This run uses the ASAP7 PDK with modified .lib files. The gates' delay, capacitance and power values were changed, so the results differ from those of the original ASAP7. The other PDK files (.lef, .gds, wire RC) are unchanged.

[src/rtl/async_fifo_pkg.sv]
// Shared pointer configuration and Gray/binary conversions for the async FIFO controllers.
package async_fifo_pkg;

    localparam int unsigned DEF_WIDTH     = 16;
    localparam int unsigned DEF_ADD_BUS   = 3;
    localparam int unsigned DEF_AF_THRESH = 6;
    localparam int unsigned PTR_W         = DEF_ADD_BUS + 1;

    // Zero-extend narrower pointers into these; the result is valid at any width up to 32.
    function automatic logic [31:0] bin2gray(input logic [31:0] b);
        return b ^ (b >> 1);
    endfunction

    function automatic logic [31:0] gray2bin(input logic [31:0] g);
        logic [31:0] b;
        b[31] = g[31];
        for (int i = 30; i >= 0; i--) begin
            b[i] = b[i+1] ^ g[i];
        end
        return b;
    endfunction

endpackage

[src/rtl/async_fifo_wr_ctrl_if.sv]
// Write-side bundle: producer stream, RAM write port and the Gray pointers exchanged with the read side.
// The wr_level signal exists only when WR_LEVEL_EN is defined.
interface async_fifo_wr_ctrl_if #(
    parameter int unsigned WIDTH   = 16,
    parameter int unsigned ADD_BUS = 3
);
    logic               wr_valid;
    logic [WIDTH-1:0]   wr_data;
    logic               wr_ready;
    logic               ram_we;
    logic [ADD_BUS-1:0] ram_w_add;
    logic [WIDTH-1:0]   ram_din;
    logic [ADD_BUS:0]   rd_ptr_gray;
    logic [ADD_BUS:0]   wr_ptr_gray;
    logic               full;
    logic               almost_full;
    logic               overflow_err;
`ifdef WR_LEVEL_EN
    logic [ADD_BUS:0]   wr_level;
`endif

    modport master (
        output wr_valid, wr_data, rd_ptr_gray,
        input  wr_ready, ram_we, ram_w_add, ram_din, wr_ptr_gray, full, almost_full, overflow_err
`ifdef WR_LEVEL_EN
        , input wr_level
`endif
    );

    modport slave (
        input  wr_valid, wr_data, rd_ptr_gray,
        output wr_ready, ram_we, ram_w_add, ram_din, wr_ptr_gray, full, almost_full, overflow_err
`ifdef WR_LEVEL_EN
        , output wr_level
`endif
    );
endinterface

[src/rtl/async_fifo_wr_ctrl_gray_ptr_sync.sv]
// Two-flop synchroniser for a Gray pointer crossing into the local clock domain.
module gray_ptr_sync #(
    parameter int unsigned W = 4
) (
    input  logic         clk,
    input  logic         reset,
    input  logic [W-1:0] d,
    output logic [W-1:0] q
);
    logic [W-1:0] q1;

    always_ff @(posedge clk or posedge reset) begin
        if (reset) begin
            q1 <= '0;
            q  <= '0;
        end else begin
            q1 <= d;
            q  <= q1;
        end
    end
endmodule

[src/rtl/async_fifo_wr_ctrl.sv]
// Async FIFO write-side controller: accepts the write stream, drives the RAM write port, flags full.
// Define WR_LEVEL_EN to add the registered wr_level occupancy output.
module async_fifo_wr_ctrl
    import async_fifo_pkg::*;
#(
    parameter int unsigned WIDTH     = DEF_WIDTH,
    parameter int unsigned ADD_BUS   = DEF_ADD_BUS,
    parameter int unsigned AF_THRESH = DEF_AF_THRESH
) (
    input  logic                 w_clk,
    input  logic                 reset,
    async_fifo_wr_ctrl_if.slave  bus
);
    localparam int unsigned PW = ADD_BUS + 1;

    logic [PW-1:0] wr_bin;
    logic [PW-1:0] wr_bin_next;
    logic [PW-1:0] gray_next;
    logic [PW-1:0] rq2;
    logic [PW-1:0] rd_bin;
    logic [PW-1:0] occ_next;
    logic [PW-1:0] full_gray;
    logic [PW-1:0] wr_gray_q;
    logic          full_q;
    logic          af_q;
    logic          ovf_q;
    logic          accept;

    gray_ptr_sync #(.W(PW)) u_rd_sync (
        .clk   (w_clk),
        .reset (reset),
        .d     (bus.rd_ptr_gray),
        .q     (rq2)
    );

    // Next pointer and occupancy fold in this edge's accept and the latest synchronised read pointer.
    always_comb begin
        accept      = bus.wr_valid & ~full_q & ~reset;
        wr_bin_next = wr_bin + PW'(accept);
        gray_next   = PW'(bin2gray(32'(wr_bin_next)));
        rd_bin      = PW'(gray2bin(32'(rq2)));
        occ_next    = wr_bin_next - rd_bin;
        full_gray   = {~rq2[PW-1:PW-2], rq2[PW-3:0]};
    end

    always_ff @(posedge w_clk or posedge reset) begin
        if (reset) begin
            wr_bin    <= '0;
            wr_gray_q <= '0;
            full_q    <= 1'b0;
            af_q      <= 1'b0;
            ovf_q     <= 1'b0;
        end else begin
            wr_bin    <= wr_bin_next;
            wr_gray_q <= gray_next;
            full_q    <= (gray_next == full_gray);
            af_q      <= (occ_next >= PW'(AF_THRESH));
            if (bus.wr_valid && full_q) begin
                ovf_q <= 1'b1;
            end
        end
    end

`ifdef WR_LEVEL_EN
    logic [PW-1:0] level_q;

    always_ff @(posedge w_clk or posedge reset) begin
        if (reset) begin
            level_q <= '0;
        end else begin
            level_q <= occ_next;
        end
    end

    assign bus.wr_level = level_q;
`endif

    assign bus.wr_ready     = ~full_q & ~reset;
    assign bus.ram_we       = accept;
    assign bus.ram_w_add    = wr_bin[ADD_BUS-1:0];
    assign bus.ram_din      = bus.wr_data;
    assign bus.wr_ptr_gray  = wr_gray_q;
    assign bus.full         = full_q;
    assign bus.almost_full  = af_q;
    assign bus.overflow_err = ovf_q;
endmodule
[src/flat_wrapper.sv]
// flat-port wrapper written by rule: the top's interface ports become plain ports
module async_fifo_wr_ctrl_flat import async_fifo_pkg::*;
#(
    parameter int unsigned WIDTH     = DEF_WIDTH,
    parameter int unsigned ADD_BUS   = DEF_ADD_BUS,
    parameter int unsigned AF_THRESH = DEF_AF_THRESH
)
  (w_clk, reset, bus_wr_valid, bus_wr_data, bus_rd_ptr_gray, bus_wr_ready, bus_ram_we, bus_ram_w_add, bus_ram_din, bus_wr_ptr_gray, bus_full, bus_almost_full, bus_overflow_err);
  async_fifo_wr_ctrl_if #(.WIDTH(WIDTH), .ADD_BUS(ADD_BUS)) bus_i ();
  input  logic w_clk;
  input  logic reset;
  input wire logic [$bits(bus_i.wr_valid)-1:0] bus_wr_valid;
  input wire logic [$bits(bus_i.wr_data)-1:0] bus_wr_data;
  input wire logic [$bits(bus_i.rd_ptr_gray)-1:0] bus_rd_ptr_gray;
  output wire logic [$bits(bus_i.wr_ready)-1:0] bus_wr_ready;
  output wire logic [$bits(bus_i.ram_we)-1:0] bus_ram_we;
  output wire logic [$bits(bus_i.ram_w_add)-1:0] bus_ram_w_add;
  output wire logic [$bits(bus_i.ram_din)-1:0] bus_ram_din;
  output wire logic [$bits(bus_i.wr_ptr_gray)-1:0] bus_wr_ptr_gray;
  output wire logic [$bits(bus_i.full)-1:0] bus_full;
  output wire logic [$bits(bus_i.almost_full)-1:0] bus_almost_full;
  output wire logic [$bits(bus_i.overflow_err)-1:0] bus_overflow_err;
  assign bus_i.wr_valid = bus_wr_valid;
  assign bus_i.wr_data = bus_wr_data;
  assign bus_i.rd_ptr_gray = bus_rd_ptr_gray;
  assign bus_wr_ready = bus_i.wr_ready;
  assign bus_ram_we = bus_i.ram_we;
  assign bus_ram_w_add = bus_i.ram_w_add;
  assign bus_ram_din = bus_i.ram_din;
  assign bus_wr_ptr_gray = bus_i.wr_ptr_gray;
  assign bus_full = bus_i.full;
  assign bus_almost_full = bus_i.almost_full;
  assign bus_overflow_err = bus_i.overflow_err;
  async_fifo_wr_ctrl #(.WIDTH(WIDTH), .ADD_BUS(ADD_BUS), .AF_THRESH(AF_THRESH)) u_core (.w_clk(w_clk), .reset(reset), .bus(bus_i));
endmodule
[config.mk]
export PLATFORM = asap7
export DESIGN_NAME = async_fifo_wr_ctrl_flat
export DESIGN_NICKNAME = d
export VERILOG_FILES = /design/src/rtl/async_fifo_pkg.sv /design/src/rtl/async_fifo_wr_ctrl_if.sv /design/src/rtl/async_fifo_wr_ctrl_gray_ptr_sync.sv /design/src/rtl/async_fifo_wr_ctrl.sv /design/src/flat_wrapper.sv
export SDC_FILE = /design/constraint.sdc
export NUM_CORES = 1
export LEC_CHECK = 0
export BUFFER_PORTS_ARGS = -buffer_cell BUFx2_ASAP7_75t_R
export CORE_MARGIN = 3
export CORE_UTILIZATION = 53
export CORNER = TC
export DETAILED_ROUTE_END_ITERATION = 8
export PLACE_DENSITY = 0.84
export SETUP_SLACK_MARGIN = 30.0
export SYNTH_ARGS = -nofsm -noshare
export SYNTH_HDL_FRONTEND = slang
export SYNTH_SLANG_ARGS = --single-unit
export TC_NLDM_LIB_FILES = /design/modified/asap7sc7p5t_AO_RVT_TT_nldm_211120.lib /design/modified/asap7sc7p5t_INVBUF_RVT_TT_nldm_220122.lib /design/modified/asap7sc7p5t_OA_RVT_TT_nldm_211120.lib /design/modified/asap7sc7p5t_SIMPLE_RVT_TT_nldm_211120.lib /design/modified/asap7sc7p5t_SEQ_RVT_TT_nldm_220123.lib
export TNS_END_PERCENT = 1
[constraint.sdc]
# times in ps, capacitances in fF
create_clock -name w_clk -period 760 [get_ports w_clk]
set_input_delay 190 -clock w_clk [delete_from_list [all_inputs] [get_ports w_clk]]
set_output_delay 190 -clock w_clk [all_outputs]
set_load 5 [all_outputs]
[asap7_excerpts/config.mk]
# Excerpt of asap7/config.mk
# The design's config.mk overrides what is set with ?=.
export DONT_USE_CELLS          = *x1p*_ASAP7* *xp*_ASAP7*
export DONT_USE_CELLS          += SDF* ICG*
export MIN_ROUTING_LAYER       ?= M2
export MIN_CLK_ROUTING_LAYER   ?= M4
export MAX_ROUTING_LAYER       ?= M7
[asap7_excerpts/tech.lef]
# Excerpt of asap7/lef/asap7_tech_1x_201209.lef
LAYER M2
  TYPE ROUTING ;
  DIRECTION HORIZONTAL ;
  WIDTH 0.018 ;
  PITCH 0.045 0.036 ;
END M2
LAYER M3
  TYPE ROUTING ;
  DIRECTION VERTICAL ;
  PITCH 0.036 ;
  WIDTH 0.018 ;
END M3
LAYER M4
  TYPE ROUTING ;
  DIRECTION HORIZONTAL ;
  PITCH 0.048 ;
  WIDTH 0.024 ;
END M4
LAYER M5
  TYPE ROUTING ;
  DIRECTION VERTICAL ;
  PITCH 0.048 ;
  WIDTH 0.024 ;
END M5
LAYER M6
  TYPE ROUTING ;
  DIRECTION HORIZONTAL ;
  PITCH 0.064 ;
  WIDTH 0.032 ;
END M6
LAYER M7
  TYPE ROUTING ;
  DIRECTION VERTICAL ;
  PITCH 0.064 ;
  WIDTH 0.032 ;
  TYPE ROUTING ;
  DIRECTION VERTICAL ;
END M7
# Excerpt of asap7/lef/asap7sc7p5t_28_R_1x_220121a.lef
SITE asap7sc7p5t
  CLASS CORE ;
  SIZE 0.054 BY 0.270 ;
END asap7sc7p5t
[asap7_excerpts/setRC.tcl]
# Excerpt of asap7/setRC.tcl
# kohm/um and fF/um, for estimates until the routed wires are extracted.
set_layer_rc -layer M2 -resistance 4.62311E-02 -capacitance 1.84542E-01
set_layer_rc -layer M3 -resistance 3.63251E-02 -capacitance 1.53955E-01
set_layer_rc -layer M4 -resistance 2.03083E-02 -capacitance 1.89434E-01
set_layer_rc -layer M5 -resistance 1.93005E-02 -capacitance 1.71593E-01
set_layer_rc -layer M6 -resistance 1.18619E-02 -capacitance 1.76146E-01
set_layer_rc -layer M7 -resistance 1.25311E-02 -capacitance 1.47030E-01
set_wire_rc -signal -resistance 3.23151E-02 -capacitance 1.73323E-01
set_wire_rc -clock -resistance 5.13971E-02 -capacitance 1.44549E-01
[asap7_excerpts/modified/cells.lib]
/* modified .lib (not the original values) */
/* An excerpt, not the whole library; the values are the modified ones that the flow read. Cells:
   for some kinds of gate, the type with the most total area after synthesis (run 1). It also covers
   part of the worst setup path after synthesis (run 1). Delay tables are given for some arcs of
   that path, cut to the rows and columns near its slews and loads. Of an arc's conditions, only
   those that set its delay on the path are kept. Further tables are examples, with their first few
   index points only. All files have the units and conditions of the first. Other cells, attributes
   and tables are omitted. */
/* /design/modified/asap7sc7p5t_AO_RVT_TT_nldm_211120.lib (modified) */
library (asap7sc7p5t_AO_RVT_TT_nldm_211120) {
  delay_model : table_lookup;
  capacitive_load_unit (1,ff);
  leakage_power_unit : "1pW";
  time_unit : "1ps";
  voltage_unit : "1V";
  nom_voltage : 0.7;
  lu_table_template (delay_template_7x7_x1) {
    variable_1 : input_net_transition;
    variable_2 : total_output_net_capacitance;
  }
  cell (AO21x1_ASAP7_75t_R) {
    area : 0.08748;
    leakage_power () {
      value : 92.2131;
    }
    pin (Y) {
      direction : output;
      function : "(A1 * A2) + (B)";
      timing () {
        related_pin : "A1";
        timing_sense : positive_unate;
        timing_type : combinational;
        cell_rise (delay_template_7x7_x1) {
          index_1 ("5, 10, 20");
          index_2 ("0.72, 1.44");
          values ( \
            "18.0065, 21.5407", \
            "19.203, 22.7355", \
            "21.4007, 24.937" \
          );
        }
      }
    }
    pin (A1) {
      direction : input;
      capacitance : 0.561585;
    }
    pin (A2) {
      direction : input;
      capacitance : 0.57572;
    }
    pin (B) {
      direction : input;
      capacitance : 0.576444;
    }
  }
}
/* /design/modified/asap7sc7p5t_INVBUF_RVT_TT_nldm_220122.lib (modified) */
library (asap7sc7p5t_INVBUF_RVT_TT_nldm_211120) {
  lu_table_template (delay_template_7x7_x1) {
    variable_1 : input_net_transition;
    variable_2 : total_output_net_capacitance;
  }
  power_lut_template (power_template_7x7_x1) {
    variable_1 : input_transition_time;
    variable_2 : total_output_net_capacitance;
  }
  cell (BUFx2_ASAP7_75t_R) {
    area : 0.0729;
    leakage_power () {
      value : 84.5841;
    }
    pin (Y) {
      direction : output;
      function : "A";
      timing () {
        related_pin : "A";
        timing_sense : positive_unate;
        timing_type : combinational;
        cell_rise (delay_template_7x7_x1) {
          index_1 ("10, 20");
          index_2 ("5.76, 11.52");
          values ( \
            "19.299, 27.1241", \
            "21.4439, 29.2671" \
          );
        }
      }
      internal_power () {
        related_pin : "A";
        rise_power (power_template_7x7_x1) {
          index_1 ("5, 10");
          index_2 ("1.44, 2.88");
          values ( \
            "0.234621, 0.24584", \
            "0.2297, 0.239988" \
          );
        }
      }
    }
    pin (A) {
      direction : input;
      capacitance : 0.603735;
    }
  }
  cell (INVx1_ASAP7_75t_R) {
    area : 0.04374;
    leakage_power () {
      value : 26.091;
    }
    pin (Y) {
      direction : output;
      function : "!A";
      timing () {
        related_pin : "A";
        timing_sense : negative_unate;
        timing_type : combinational;
        cell_rise (delay_template_7x7_x1) {
          index_1 ("5, 10, 20, 40, 80");
          index_2 ("0.72, 1.44, 2.88, 5.76, 11.52, 23.04");
          values ( \
            "6.49272, 9.25077, 14.641, 25.3571, 46.7096, 89.3801", \
            "8.1774, 10.9189, 16.2741, 27.0137, 48.355, 90.9676", \
            "10.8976, 14.3525, 19.8947, 30.51, 51.7393, 94.4756", \
            "14.7485, 19.4567, 26.5419, 37.5642, 58.7622, 101.33", \
            "19.8188, 26.4359, 36.4163, 51.0604, 73.276, 115.648" \
          );
        }
      }
    }
    pin (A) {
      direction : input;
      capacitance : 0.663323;
    }
  }
}
/* /design/modified/asap7sc7p5t_OA_RVT_TT_nldm_211120.lib (modified) */
library (asap7sc7p5t_OA_RVT_TT_nldm_211120) {
  lu_table_template (delay_template_7x7_x1) {
    variable_1 : input_net_transition;
    variable_2 : total_output_net_capacitance;
  }
  cell (OA22x2_ASAP7_75t_R) {
    area : 0.1458;
    pin (Y) {
      direction : output;
      function : "(A1 * B1) + (A1 * B2) + (A2 * B1) + (A2 * B2)";
      timing () {
        related_pin : "B1";
        timing_sense : positive_unate;
        timing_type : combinational;
        when : "(A1 * A2 * !B2)";
        cell_fall (delay_template_7x7_x1) {
          index_1 ("5, 10, 20");
          index_2 ("1.44, 2.88");
          values ( \
            "18.2162, 20.6653", \
            "19.1409, 21.6119", \
            "20.9565, 23.4163" \
          );
        }
      }
    }
    pin (A1) {
      direction : input;
      capacitance : 0.497984;
    }
    pin (A2) {
      direction : input;
      capacitance : 0.533135;
    }
    pin (B1) {
      direction : input;
      capacitance : 0.455138;
    }
    pin (B2) {
      direction : input;
      capacitance : 0.50474;
    }
  }
  cell (OA31x2_ASAP7_75t_R) {
    area : 0.2187;
    leakage_power () {
      value : 129.963;
    }
    pin (Y) {
      direction : output;
      function : "(A1 * B1) + (A2 * B1) + (A3 * B1)";
    }
    pin (A1) {
      direction : input;
      capacitance : 0.802398;
    }
    pin (A2) {
      direction : input;
      capacitance : 0.806548;
    }
    pin (A3) {
      direction : input;
      capacitance : 0.967912;
    }
    pin (B1) {
      direction : input;
      capacitance : 0.456638;
    }
  }
}
/* /design/modified/asap7sc7p5t_SIMPLE_RVT_TT_nldm_211120.lib (modified) */
library (asap7sc7p5t_SIMPLE_RVT_TT_nldm_211120) {
  lu_table_template (delay_template_7x7_x1) {
    variable_1 : input_net_transition;
    variable_2 : total_output_net_capacitance;
  }
  power_lut_template (power_template_7x7_x1) {
    variable_1 : input_transition_time;
    variable_2 : total_output_net_capacitance;
  }
  cell (AND2x2_ASAP7_75t_R) {
    area : 0.08748;
    leakage_power () {
      value : 106.348;
    }
    pin (Y) {
      direction : output;
      function : "(A * B)";
    }
    pin (A) {
      direction : input;
      capacitance : 0.575158;
    }
    pin (B) {
      direction : input;
      capacitance : 0.626323;
    }
  }
  cell (AND3x1_ASAP7_75t_R) {
    area : 0.08748;
    pin (Y) {
      direction : output;
      function : "(A * B * C)";
      timing () {
        related_pin : "C";
        timing_sense : positive_unate;
        timing_type : combinational;
        cell_rise (delay_template_7x7_x1) {
          index_1 ("80, 160");
          index_2 ("0.72, 1.44, 2.88");
          values ( \
            "34.7175, 38.778, 45.7085", \
            "41.2652, 45.538, 52.6495" \
          );
        }
      }
    }
    pin (A) {
      direction : input;
      capacitance : 0.701808;
    }
    pin (B) {
      direction : input;
      capacitance : 0.658088;
    }
    pin (C) {
      direction : input;
      capacitance : 0.657225;
    }
  }
  cell (FAx1_ASAP7_75t_R) {
    area : 0.20412;
    leakage_power () {
      value : 182.483;
    }
    pin (CON) {
      direction : output;
      function : "(!A * !B) + (!A * !CI) + (!B * !CI)";
    }
    pin (SN) {
      direction : output;
      function : "(A * B * !CI) + (A * !B * CI) + (!A * B * CI) + (!A * !B * !CI)";
    }
    pin (A) {
      direction : input;
      capacitance : 1.73561;
    }
    pin (B) {
      direction : input;
      capacitance : 1.89687;
    }
    pin (CI) {
      direction : input;
      capacitance : 1.41974;
    }
  }
  cell (MAJx2_ASAP7_75t_R) {
    area : 0.13122;
    pin (Y) {
      direction : output;
      function : "(A * B) + (A * C) + (B * C)";
      timing () {
        related_pin : "B";
        timing_sense : positive_unate;
        timing_type : combinational;
        when : "(A * !C)";
        cell_fall (delay_template_7x7_x1) {
          index_1 ("20, 40, 80");
          index_2 ("1.44, 2.88");
          values ( \
            "38.1492, 42.2717", \
            "45.4952, 49.5779", \
            "56.9084, 61.2124" \
          );
        }
      }
    }
    pin (A) {
      direction : input;
      capacitance : 0.567737;
    }
    pin (B) {
      direction : input;
      capacitance : 1.07132;
    }
    pin (C) {
      direction : input;
      capacitance : 0.91106;
    }
  }
  cell (NAND2x1_ASAP7_75t_R) {
    area : 0.08748;
    leakage_power () {
      value : 45.6178;
    }
    pin (Y) {
      direction : output;
      function : "(!A) + (!B)";
      timing () {
        related_pin : "B";
        timing_sense : negative_unate;
        timing_type : combinational;
        cell_fall (delay_template_7x7_x1) {
          index_1 ("20, 40, 80");
          index_2 ("0.72, 1.44, 2.88");
          values ( \
            "10.5223, 13.5021, 18.2781", \
            "13.2908, 17.4062, 23.8621", \
            "16.4605, 22.0295, 30.921" \
          );
        }
      }
    }
    pin (A) {
      direction : input;
      capacitance : 1.20802;
    }
    pin (B) {
      direction : input;
      capacitance : 1.2082;
    }
  }
  cell (NOR2x1_ASAP7_75t_R) {
    area : 0.08748;
    pin (Y) {
      direction : output;
      function : "(!A * !B)";
      timing () {
        related_pin : "A";
        timing_sense : negative_unate;
        timing_type : combinational;
        cell_rise (delay_template_7x7_x1) {
          index_1 ("20, 40");
          index_2 ("0.72, 1.44");
          values ( \
            "16.8464, 20.8708", \
            "20.9178, 25.7655" \
          );
        }
      }
    }
    pin (A) {
      direction : input;
      capacitance : 0.89121;
    }
    pin (B) {
      direction : input;
      capacitance : 0.90529;
    }
  }
  cell (NOR3x1_ASAP7_75t_R) {
    area : 0.16038;
    leakage_power () {
      value : 78.6962;
    }
    pin (Y) {
      direction : output;
      function : "(!A * !B * !C)";
    }
    pin (A) {
      direction : input;
      capacitance : 1.1711;
    }
    pin (B) {
      direction : input;
      capacitance : 1.13761;
    }
    pin (C) {
      direction : input;
      capacitance : 1.09933;
    }
  }
  cell (OR3x1_ASAP7_75t_R) {
    area : 0.08748;
    leakage_power () {
      value : 82.9807;
    }
    pin (Y) {
      direction : output;
      function : "(A) + (B) + (C)";
      timing () {
        related_pin : "A";
        timing_sense : positive_unate;
        timing_type : combinational;
        cell_rise (delay_template_7x7_x1) {
          index_1 ("5, 10");
          index_2 ("0.72, 1.44");
          values ( \
            "14.3691, 17.6742", \
            "16.1788, 19.4777" \
          );
        }
      }
    }
    pin (A) {
      direction : input;
      capacitance : 0.490952;
    }
    pin (B) {
      direction : input;
      capacitance : 0.459041;
    }
    pin (C) {
      direction : input;
      capacitance : 0.459279;
    }
  }
  cell (TIEHIx1_ASAP7_75t_R) {
    area : 0.04374;
    leakage_power () {
      value : 0.42088;
    }
    pin (H) {
      direction : output;
      function : "1";
    }
  }
  cell (XNOR2x2_ASAP7_75t_R) {
    area : 0.16038;
    leakage_power () {
      value : 118.269;
    }
    pin (Y) {
      direction : output;
      function : "(A * B) + (!A * !B)";
      timing () {
        related_pin : "A";
        timing_sense : positive_unate;
        timing_type : combinational;
        when : "B";
        cell_rise (delay_template_7x7_x1) {
          index_1 ("5, 10");
          index_2 ("1.44, 2.88, 5.76");
          values ( \
            "16.3112, 19.0639, 23.7913", \
            "17.1712, 19.9236, 24.6519" \
          );
        }
      }
      internal_power () {
        related_pin : "B";
        when : "!A";
        rise_power (power_template_7x7_x1) {
          index_1 ("5, 10, 20");
          index_2 ("1.44, 2.88");
          values ( \
            "0.543557, 0.552257", \
            "0.539163, 0.547502", \
            "0.532691, 0.541031" \
          );
        }
      }
    }
    pin (A) {
      direction : input;
      capacitance : 1.23527;
    }
    pin (B) {
      direction : input;
      capacitance : 1.19424;
    }
  }
}
/* /design/modified/asap7sc7p5t_SEQ_RVT_TT_nldm_220123.lib (modified) */
library (asap7sc7p5t_SEQ_RVT_TT_nldm_220123) {
  lu_table_template (delay_template_7x7) {
    variable_1 : input_net_transition;
    variable_2 : total_output_net_capacitance;
  }
  power_lut_template (passive_power_template_7x1) {
    variable_1 : input_transition_time;
  }
  cell (DFFASRHQNx1_ASAP7_75t_R) {
    area : 0.37908;
    leakage_power () {
      value : 225.073;
    }
    pin (QN) {
      direction : output;
      function : "IQN";
      timing () {
        related_pin : "CLK";
        timing_sense : non_unate;
        timing_type : rising_edge;
        cell_rise (delay_template_7x7) {
          index_1 ("5, 10");
          index_2 ("0.72, 1.44");
          values ( \
            "52.3117, 57.6021", \
            "54.0709, 59.3595" \
          );
        }
      }
    }
    pin (CLK) {
      direction : input;
      capacitance : 0.546221;
      internal_power () {
        when : "(!D * !RESETN * !SETN * !QN)";
        rise_power (passive_power_template_7x1) {
          index_1 ("5, 10, 20");
          values ( \
            "0.259004, 0.256185, 0.251451" \
          );
        }
      }
    }
    pin (D) {
      direction : input;
      capacitance : 0.662781;
    }
    pin (RESETN) {
      direction : input;
      capacitance : 0.872952;
    }
    pin (SETN) {
      direction : input;
      capacitance : 1.27375;
    }
    ff (IQN,IQNN) {
      clear : "!SETN";
      clocked_on : "CLK";
      next_state : "!D";
      preset : "!RESETN";
    }
  }
}
Results with the modified .lib:
# The excerpt's cells in the synthesized netlist (run 1)
# synth_cells_by_type
cell_type	count	total_area_um2
DFFASRHQNx1	18	6.823
XNOR2x2	11	1.764
BUFx2	19	1.385
INVx1	19	0.831
AO21x1	5	0.437
OA31x2	2	0.437
NOR3x1	2	0.321
AND2x2	3	0.262
NAND2x1	3	0.262
OR3x1	3	0.262
FAx1	1	0.204
NOR2x1	2	0.175
OA22x2	1	0.146
MAJx2	1	0.131
AND3x1	1	0.087
TIEHIx1	1	0.044
other types (13)	19	2.231
all cells	111	15.805

# Worst setup path after synthesis (run 1), arc by arc
# OpenSTA, ideal clock, no wires.
# synth_path_start
path_type	input -> register
input_arrival_ps	190.0
# synth_path_arcs
cell_type	arc	edges	in_slew_ps	fanout	load_cap_fF	arc_delay_ps	out_arrival_ps
INVx1	A->Y	fall->rise	0.0	21	17.67	67.9	257.9
AND3x1	C->Y	rise->rise	146.5	1	0.60	39.5	297.4
BUFx2	A->Y	rise->rise	14.8	4	7.83	23.1	320.5
NAND2x1	B->Y	rise->fall	25.7	2	1.80	15.9	336.4
INVx1	A->Y	fall->rise	22.0	1	0.86	12.0	348.4
NOR2x1	A->Y	rise->fall	13.3	2	1.55	18.1	366.5
NOR2x1	A->Y	fall->rise	20.9	1	1.42	21.0	387.4
FAx1	CI->SN	rise->fall	22.6	4	3.21	103.4	490.9
MAJx2	B->Y	fall->fall	79.6	2	0.94	55.3	546.2
OA211x2	A2->Y	fall->fall	14.0	1	0.46	21.9	568.1
OA22x2	B1->Y	fall->fall	8.5	1	0.66	17.5	585.7
# synth_capture
t_arrival_ps	585.7
required_ps	752.0
slack_ps	166.4

Results with the modified .lib:
==> results of run 1 <==
[power by group]
| part | internal, uW | total, uW | switching (uW) |
|---|---|---|---|
| Sequential | 36.7 | 44.4 | 7.71 |
| Clock | 8.81 | 18.4 | 9.61 |
| Combinational | 55.3 | 106 | 50.8 |
| Total | 101 | 169 | 68.1 |
[logic make-up (layout without fill, tap and decap cells)]
kind of cell	count (synthesis)	in the layout	synth area share, %
compound gates	17	17	12.82
xor+xnor	14	14	14.30
fa+ha+maj	2	2	2.122
buf+inv	42	45	16.42
flops	18	18	43.17
other cells	1	18	0.2768
simple gates	17	17	10.89
[synthesized netlist by cell type (all sizes together)]
master	n
OA31	2
OAI21	1
OA22	1
AND2	3
MAJ	1
INV	22
XNOR2	12
OR4	1
OA211	3
OA21	3
AND3	1
OR3	3
AND4	1
NOR2	2
AOI21	2
TIEHI	1
BUF	20
DFFASRHQN	18
FA	1
NOR3	2
XOR2	2
OR5	1
NAND2	3
AO21	5
[critical path, delay by kind of cell]
family	cells	cell delay, ps
buffers and inverters	3	39
AND/OR/NAND/NOR	2	69
AO/OA/AOI/OAI	3	75
adder cells (fa/ha/maj)	2	206
[metrics by stage]
| stage | instance area, um^2 | setup WS (ps) | total power, uW |
|---|---|---|---|
| after CTS | 17.86 | 209.6 | 170.8 |
| after floorplan | 16.55 | 166.4 | 139.5 |
| final | 17.86 | 205.7 | 169.0 |
| after global routing | 17.86 | 195.9 | 175.7 |
| after global placement | 17.53 | 182.2 | 151.3 |
| after detailed placement | 17.53 | 174.6 | 152.4 |
[cells in the final DEF, fill, tap and decap left out]
cell / n
NAND2x1: 3
NOR3x1: 2
AND4x2: 1
OA22x2: 1
DFFASRHQNx1: 18
OA211x2: 3
AOI21x1: 2
BUFx2: 21
INVx5: 1
BUFx3: 1
OAI21x1: 1
BUFx4f: 1
INVx1: 19
XOR2x2: 2
AND3x1: 1
AND2x2: 3
OA21x2: 3
XNOR2x2: 11
OR5x1: 1
AO21x1: 5
INVx3: 1
OR4x2: 1
OA31x2: 2
MAJx2: 1
NOR2x1: 2
FAx1: 1
OR3x1: 3
TIEHIx1: 18
INVx2: 1
XNOR2x1: 1
[routing by layer]
metal	GRT usage, %	vias up	routed length [um]
M4	2.290	29	50
M6	0	0	0
M2	5.294	460	90
M5	1.019	0	17
M1	-	345	-
M3	4.521	57	116
M7	0	-	0
[sequential cells by signal, indices dropped and copies added, names as in the netlist]
signal                   flops
u_core.u_rd_sync.q           4
u_core.bus.wr_ptr_gray       3
u_core.wr_bin                4
u_core.bus.full              1
u_core.bus.almost_full       1
u_core.u_rd_sync.q1          4
u_core.bus.overflow_err      1
[area by class of cell]
type	instances	area [um^2]	share of cell area, %
sequential	18	6.823	38.20
tap	38	1.108	6.204
inverter	22	1.064	5.959
multi-input combinational	50	6.342	35.51
clock buffer	4	0.3353	1.878
timing repair buffer	19	1.400	7.837
tie	18	0.7873	4.408
[final timing paths]
kind	cells after the start	slack (ps)	endpoint
max	10	206	u_core.bus.almost_full
min	1	45	u_core.u_rd_sync.q[2]
max reg2reg	8	298	u_core.bus.almost_full
min reg2reg	1	45	u_core.u_rd_sync.q[2]
max in group asynchronous	3	563	u_core.u_rd_sync.q1[3]
min in group asynchronous	3	174	u_core.bus.overflow_err
==> flow_summary.ini, run 1 <==
[outcome]
outcome = completed

[clock_network]
cts_hold_buf = 0
clk_transition_reported_paths_ps = 24
cts_buffers = 3
cts_sinks = 18
cts-resized-gates = 0
postCtsSetupBuffers = 0
insertion_delay_ps = 32
htreeDepth = 1
cts_tree = done
clock_path_buffers = 2
cts-root-buf = BUFx2

[route]
viasPerCell = 5.272
wl_um = 275
dr.pass1.iters = 2
antenna_left = 0
drc = 0
wl_per_cell_um = 1.627
via_count = 891
drt_iter0_drc = 8

[finish]
antenna_cells = 0
layout.nets = 156
drive_gt1_share_pct = 41.22
fillers = 148
synthToLayoutAreaGrowth_pct = 13.01
fin_util_pct = 64.47
final_cell_count_no_fill = 169

[timing]
slew_viol_final = 0
finalCritPeriodShare_pct = 72.93
hold_slack_ps = 44.94
rsz0062_at_grt = no
worst_pin_slew_ps = 148.9
setup_tns_ps = 0
min_period_ps = 554.3
hold_viol_final = 0
finalSetupViolations = 0
skew_ps = 3.339
max_clock_freq_ghz = 1.804
max-slew-margin-rel_pct = 53.48

[critical_path]
cp_common_cell = INVx1
worstSetupStartpoint = reset
arrival_ps = 581
critPathLaunchType = input pin
crit_chain = BUFx2 > INVx1 > AND3x1 > AO21x1 > AND2x2 > INVx1 > FAx1 > MAJx2 > OA211x2 > OA22x2
crit_path_end_kind = flip-flop
required_ps = 787
r2r-start = u_core.bus.full
cp_max_fo = 6
path_class = input pin to flip-flop
crit_slowest_cell = FAx1
max_stage_delay_ps = 142

[place]
placedCellCount = 165
gp_congestion = 0.4770
dp_hpwl_um = 236.5
port_buffers = 18

[floorplan]
die_w_um = 11.46
initial_core_util_pct = 57.05
io_pins = 51
core_um2 = 27.70
rows = 19
die_h_um = 11.46
dieArea_um2 = 131.3

[yosys]
postSynthAreaPerCell_um2 = 0.1424
synth_seq_area_share_pct = 43.17
syn_inst = 111
synth_cell_type_count = 29
ys_seq_elements = 18
syn_area_um2 = 15.81
synthTopCellsByArea = DFFASRHQNx1, XNOR2x2, BUFx2
yosys.area.top_type = DFFASRHQNx1
yosys_warnings = 1
synth_top_area_share_pct = 43.17

[min_path]
hp-start = u_core.u_rd_sync.q1[2]
min_path_type = flip-flop to flip-flop

[power_and_ir_drop]
power_density_nw_per_um2 = 9460
p_leak_uw = 0.007038
ir_worst_vdd_mv = 5.216

[global_route]
first_global_vias = 874
grt_max_degree = 21
grt_overflow = 0
grt_usage_pct = 2.647
grt_pass1_wl_um = 455

[flow_run]
max_cap_viol_count = 0
(Power assumes the default switching activity.)
==> inputs of run 2 (changes only) <==
Settings changed: CORE_UTILIZATION 53 to 44, PLACE_DENSITY 0.84 to 0.75.
Clock period 760 ps to 458 ps, I/O delays scaled along.
Results with the modified .lib:
==> run 2 against run 1 <==
  * Via count up 2.6%
  * Global-route usage is 0.27 points lower
  * Core utilization down 10 points
  * Hold slack gained 2.0 ps
  * First-iteration DRC count increased to 4.0 times the previous value
  * Sequential power rose by 67%
  * Sequential share of layout area is 0.88 points lower
  * Sequential cell count is the same
==> flow_summary.ini, run 2 (synthesized netlist as in run 1, its figures left out) <==
[outcome]
outcome = completed

[global_route]
grt_max_degree = 21
grt_usage_pct = 2.381
first_global_vias = 888
grt_pass1_wl_um = 446
grt_overflow = 0

[finish]
fillers = 181
mostFrequentLayoutCells = BUFx2, INVx1, DFFASRHQNx1, TIEHIx1, XNOR2x2
multiInputGateArea_um2 = 6.401
layout.nets = 158
antenna_cells = 0
final_cell_count_no_fill = 175
layout_commonest_cell = BUFx2
drive_gt1_share_pct = 43.61
synthToLayoutAreaGrowth_pct = 15.68
register_area_um2 = 6.823
fin_util_pct = 54.29
largest_registers = u_core.u_rd_sync.q1 x4, u_core.u_rd_sync.q x4, u_core.wr_bin x4

[timing]
slew_viol_final = 0
skew_ps = 2.841
setup_tns_ps = 0
finalCritPeriodShare_pct = 81.88
min_period_ps = 375.0
max_clock_freq_ghz = 2.667
rsz0062_at_grt = no
hold_viol_final = 0
max-slew-margin-rel_pct = 72.96
worst_pin_slew_ps = 86.54
finalSetupViolations = 0
hold_slack_ps = 46.97

[critical_path]
crit_path_end_kind = flip-flop
critPathLaunchType = input pin
crit_chain = BUFx2 > INVx6 > AND3x1 > AO21x1 > AND2x2 > INVx1 > FAx1 > BUFx3 > OR3x1 > OA211x2 > OA22x2
max_stage_delay_ps = 47
required_ps = 486
path_class = input pin to flip-flop
crit_slowest_cell = FAx1
arrival_ps = 403
cp_max_fo = 5

[place]
port_buffers = 18
gp_congestion = 0.4689
placedCellCount = 171
dp_hpwl_um = 221.1

[floorplan]
rows = 21
dieArea_um2 = 143.8
core_um2 = 33.68
initial_core_util_pct = 46.93
die_w_um = 11.99
io_pins = 51
die_h_um = 11.99

[route]
wl_per_cell_um = 1.531
drt_iter0_drc = 32
viasPerCell = 5.223
via_count = 914
dr.pass1.iters = 2
drc = 0
wl_um = 268
antenna_left = 0

[flow_run]
max_cap_viol_count = 0

[clock_network]
insertion_delay_ps = 32
cts-root-buf = BUFx2
cts_hold_buf = 0
clk_transition_reported_paths_ps = 23
cts_buffers = 3
postCtsSetupBuffers = 0
clock_path_buffers = 2
cts_tree = done
htreeDepth = 1
cts_sinks = 18
cts-resized-gates = 0

[power_and_ir_drop]
p_leak_uw = 0.007275
ir_worst_vdd_mv = 4.054
power_density_nw_per_um2 = 15830
power.total_uw = 289.4

[min_path]
min_path_type = flip-flop to flip-flop
run 2: cell types whose count changed in the layout (fill, tap and decap cells not counted):
| cell | delta |
|---|---|
| BUFx3 | +2 |
| INVx1 | -1 |
| INVx6 | +1 |
| NAND2x1 | -1 |
| NAND2x2 | +1 |
run 2: metal layers:
layer	GRT usage [%]	wire, um
M2	4.069	82
M3	4.309	123
M4	2.267	43
M5	1.180	19
M6	0	0
M7	0	0
run 2: metrics by stage:
stage	cell area, um^2	setup slack, ps
2_1_floorplan	16.69	30.30
3_3_place_gp	17.95	51.85
6_report	18.28	82.98
5_1_grt	18.28	74.95
3_5_place_dp	17.95	47.60
4_1_cts	18.28	82.96
run 2: report_power, final:
part | switching [uW] | leakage, uW | total, uW | internal [uW]
clock | 16.0 | 0.000211 | 30.6 | 14.6
combinational | 86.5 | 0.00453 | 185 | 98.3
sequential | 13.1 | 0.00253 | 74.0 | 60.9
run 2: cell type report:
| type | count | area share, % |
|---|---|---|
| Sequential cell | 18 | 37.32 |
| Multi-Input combinational cell | 50 | 35.01 |
| Timing Repair Buffer | 21 | 8.612 |
| Tap cell | 42 | 6.699 |
| Inverter | 22 | 6.220 |
| Tie cell | 18 | 4.306 |
| Clock buffer | 4 | 1.834 |
run 2: path summary, 6_finish.rpt:
kind,start,to,slack (ps),depth (start not counted)
min reg2reg,u_core.u_rd_sync.q1[2],u_core.u_rd_sync.q[2],47,1
min,u_core.u_rd_sync.q1[2],u_core.u_rd_sync.q[2],47,1
max reg2reg,u_core.bus.full,u_core.bus.almost_full,97,9
max in group asynchronous,reset,u_core.bus.wr_ptr_gray[0],338,3
min in group asynchronous,reset,u_core.bus.overflow_err,96,3
max,reset,u_core.bus.almost_full,83,11
run 2: worst max-delay path, delay by kind of cell:
kind	cells	cell delay, ps
adder cells (fa/ha/maj)	1	47
AO/OA/AOI/OAI	3	79
AND/OR/NAND/NOR	3	103
buffers and inverters	4	58
==> inputs of run 3 (changes only) <==
Settings changed: CORE_UTILIZATION 44 to 49, PLACE_DENSITY 0.75 to 0.79.
Clock period 458 ps to 385 ps, I/O delays scaled along.
Results with the modified .lib:
==> run 3 against run 2 <==
  * Clock skew fell by 0.31 ps
  * Via count rose by 4.5%
  * Sequential power rose by 16%
  * Critical path depth rose by 1
  * Die area fell by 5.2%
  * Wire length rose by 16%
  * Global-route usage rose by 0.48 points
  * Cell area rose by 5.3%
  * Highest routed layer unchanged
  * Non-clock buffer count rose by 7
  * First-iteration DRC count fell by 6.3%
==> flow_summary.ini, run 3 (synthesized netlist as in run 1, its figures left out) <==
[outcome]
outcome = completed

[route]
drc = 0
antenna_left = 0
via_count = 955
drt_iter0_drc = 30
viasPerCell = 5.335
dr.pass1.iters = 3
wl_per_cell_um = 1.732
wl_um = 310

[clock_network]
clk_transition_reported_paths_ps = 22
cts_tree = done
cts-root-buf = BUFx2
clock_path_buffers = 2
insertion_delay_ps = 30
htreeDepth = 1
postCtsSetupBuffers = 0
cts_buffers = 3
cts_sinks = 18

[finish]
final_area_um2 = 19.26
layout.nets = 165
synthToLayoutAreaGrowth_pct = 21.86
layout_commonest_cell = BUFx2
fin_util_pct = 63.51
largest_registers = u_core.u_rd_sync.q1 x4, u_core.u_rd_sync.q x4, u_core.wr_bin x4
antenna_cells = 0
drive_gt1_share_pct = 46.04
mostFrequentLayoutCells = BUFx2, INVx1, DFFASRHQNx1, TIEHIx1, XNOR2x2

[timing]
slew_viol_final = 0
finalSetupViolations = 0
worst_slack_ps = 35.27
max_clock_freq_ghz = 2.859
finalCritPeriodShare_pct = 90.84
hold_viol_final = 0
min_period_ps = 349.7
max-slew-margin-rel_pct = 80.18
setup_tns_ps = 0
rsz0062_at_grt = no
skew_ps = 2.533
hold_slack_ps = 47.52
worst_pin_slew_ps = 63.42

[power_and_ir_drop]
seqPwrFrac_pct = 24.5
p_leak_uw = 0.008093
p_sw_uw = 138.9
switching_share_pct = 39.71
ir_worst_vdd_mv = 10.36
p_int_uw = 210.8
power_density_nw_per_um2 = 18150
power.share.combinational_pct = 67.3
clkPwrFrac_pct = 8.2

[place]
place_ws_ps = -7.088
port_buffers = 18
dp_hpwl_um = 271.1
dpl_cell_area_um2 = 19.00
gp_congestion = 0.4456

[floorplan]
io_pins = 51
die_h_um = 11.68
core_um2 = 30.33
initial_core_util_pct = 52.12
dieArea_um2 = 136.4
rows = 20
die_w_um = 11.68

[global_route]
first_global_vias = 968
grt_pass1_wl_um = 491
grt_usage_pct = 2.859
grt_max_degree = 21
grt_overflow = 0

[min_path]
hp-start = u_core.u_rd_sync.q1[3]
min_path_cells = 1
min_to = u_core.u_rd_sync.q[3]
min_path_type = flip-flop to flip-flop

[critical_path]
r2r-start = u_core.wr_bin[0]
required_ps = 411
worstSetupStartpoint = reset
ff2ff_path_depth = 10
critPathLaunchType = input pin
arrival_ps = 376
rrSetupSlack_ps = 48
cp_max_fo = 4
rr_endpoint = u_core.bus.almost_full
crit_path_end_kind = flip-flop
path_class = input pin to flip-flop

[flow_run]
max_cap_viol_count = 0
## run 3: how the worst max path moves through the flow
stage | end | slack, ps
floorplan | u_core.bus.almost_full | -16
global placement | u_core.bus.almost_full | -5
detailed placement | u_core.bus.almost_full | -7
CTS | u_core.bus.almost_full | 34
global route | u_core.bus.almost_full | 30
finish | u_core.bus.almost_full | 35
## run 3: layer usage
| layer | up-vias | wire, um | track usage, % |
|---|---|---|---|
| M1 | 361 | - | - |
| M2 | 497 | 86 | 4.990 |
| M3 | 47 | 122 | 4.628 |
| M4 | 50 | 59 | 2.691 |
| M5 | 0 | 40 | 2.065 |
| M6 | 0 | 0 | 0 |
| M7 | - | 0 | 0 |
## run 3: final cells by class
cell class / count / area (um^2)
Multi-Input combinational cell: 50 / 6.401
Timing Repair Buffer: 28 / 2.289
Tap cell: 40 / 1.166
Inverter: 22 / 1.575
Tie cell: 18 / 0.7873
Fill cell: 155 / 11.07
Sequential cell: 18 / 6.823
Clock buffer: 3 / 0.2187
## run 3: critical path, cell delays in order
cell and delay (ps):
BUFx4f 17, CKINVDCx20 9, AND3x1 25, BUFx3 16, AO21x1 24, AND2x2 24, INVx1 12, FAx1 58
BUFx3 19, OR3x1 31, OA211x2 25, OA22x2 18
## run 3: power groups by stage
stage	Clock [uW]	Combinational (uW)	Sequential (uW)
final	28.6	235	85.7
after floorplan	0	190	86.8
after CTS	29.3	238	85.8
after global routing	30.8	246	86.9
after detailed placement	0	237	87.2
after global placement	0	234	86.9
## run 3: timing repair
item,CTS,global route
hold buffers,0,0
pin swaps,1,2
endpoints found under the setup margin,1,1
gates resized for setup,1,1
## run 3: metrics by stage
stage / power, uW / instances
CTS: 352.8 / 179
finish: 349.7 / 179
global route: 363.8 / 179
floorplan: 276.8 / 128
detailed placement: 324.3 / 176
global placement: 321.4 / 176
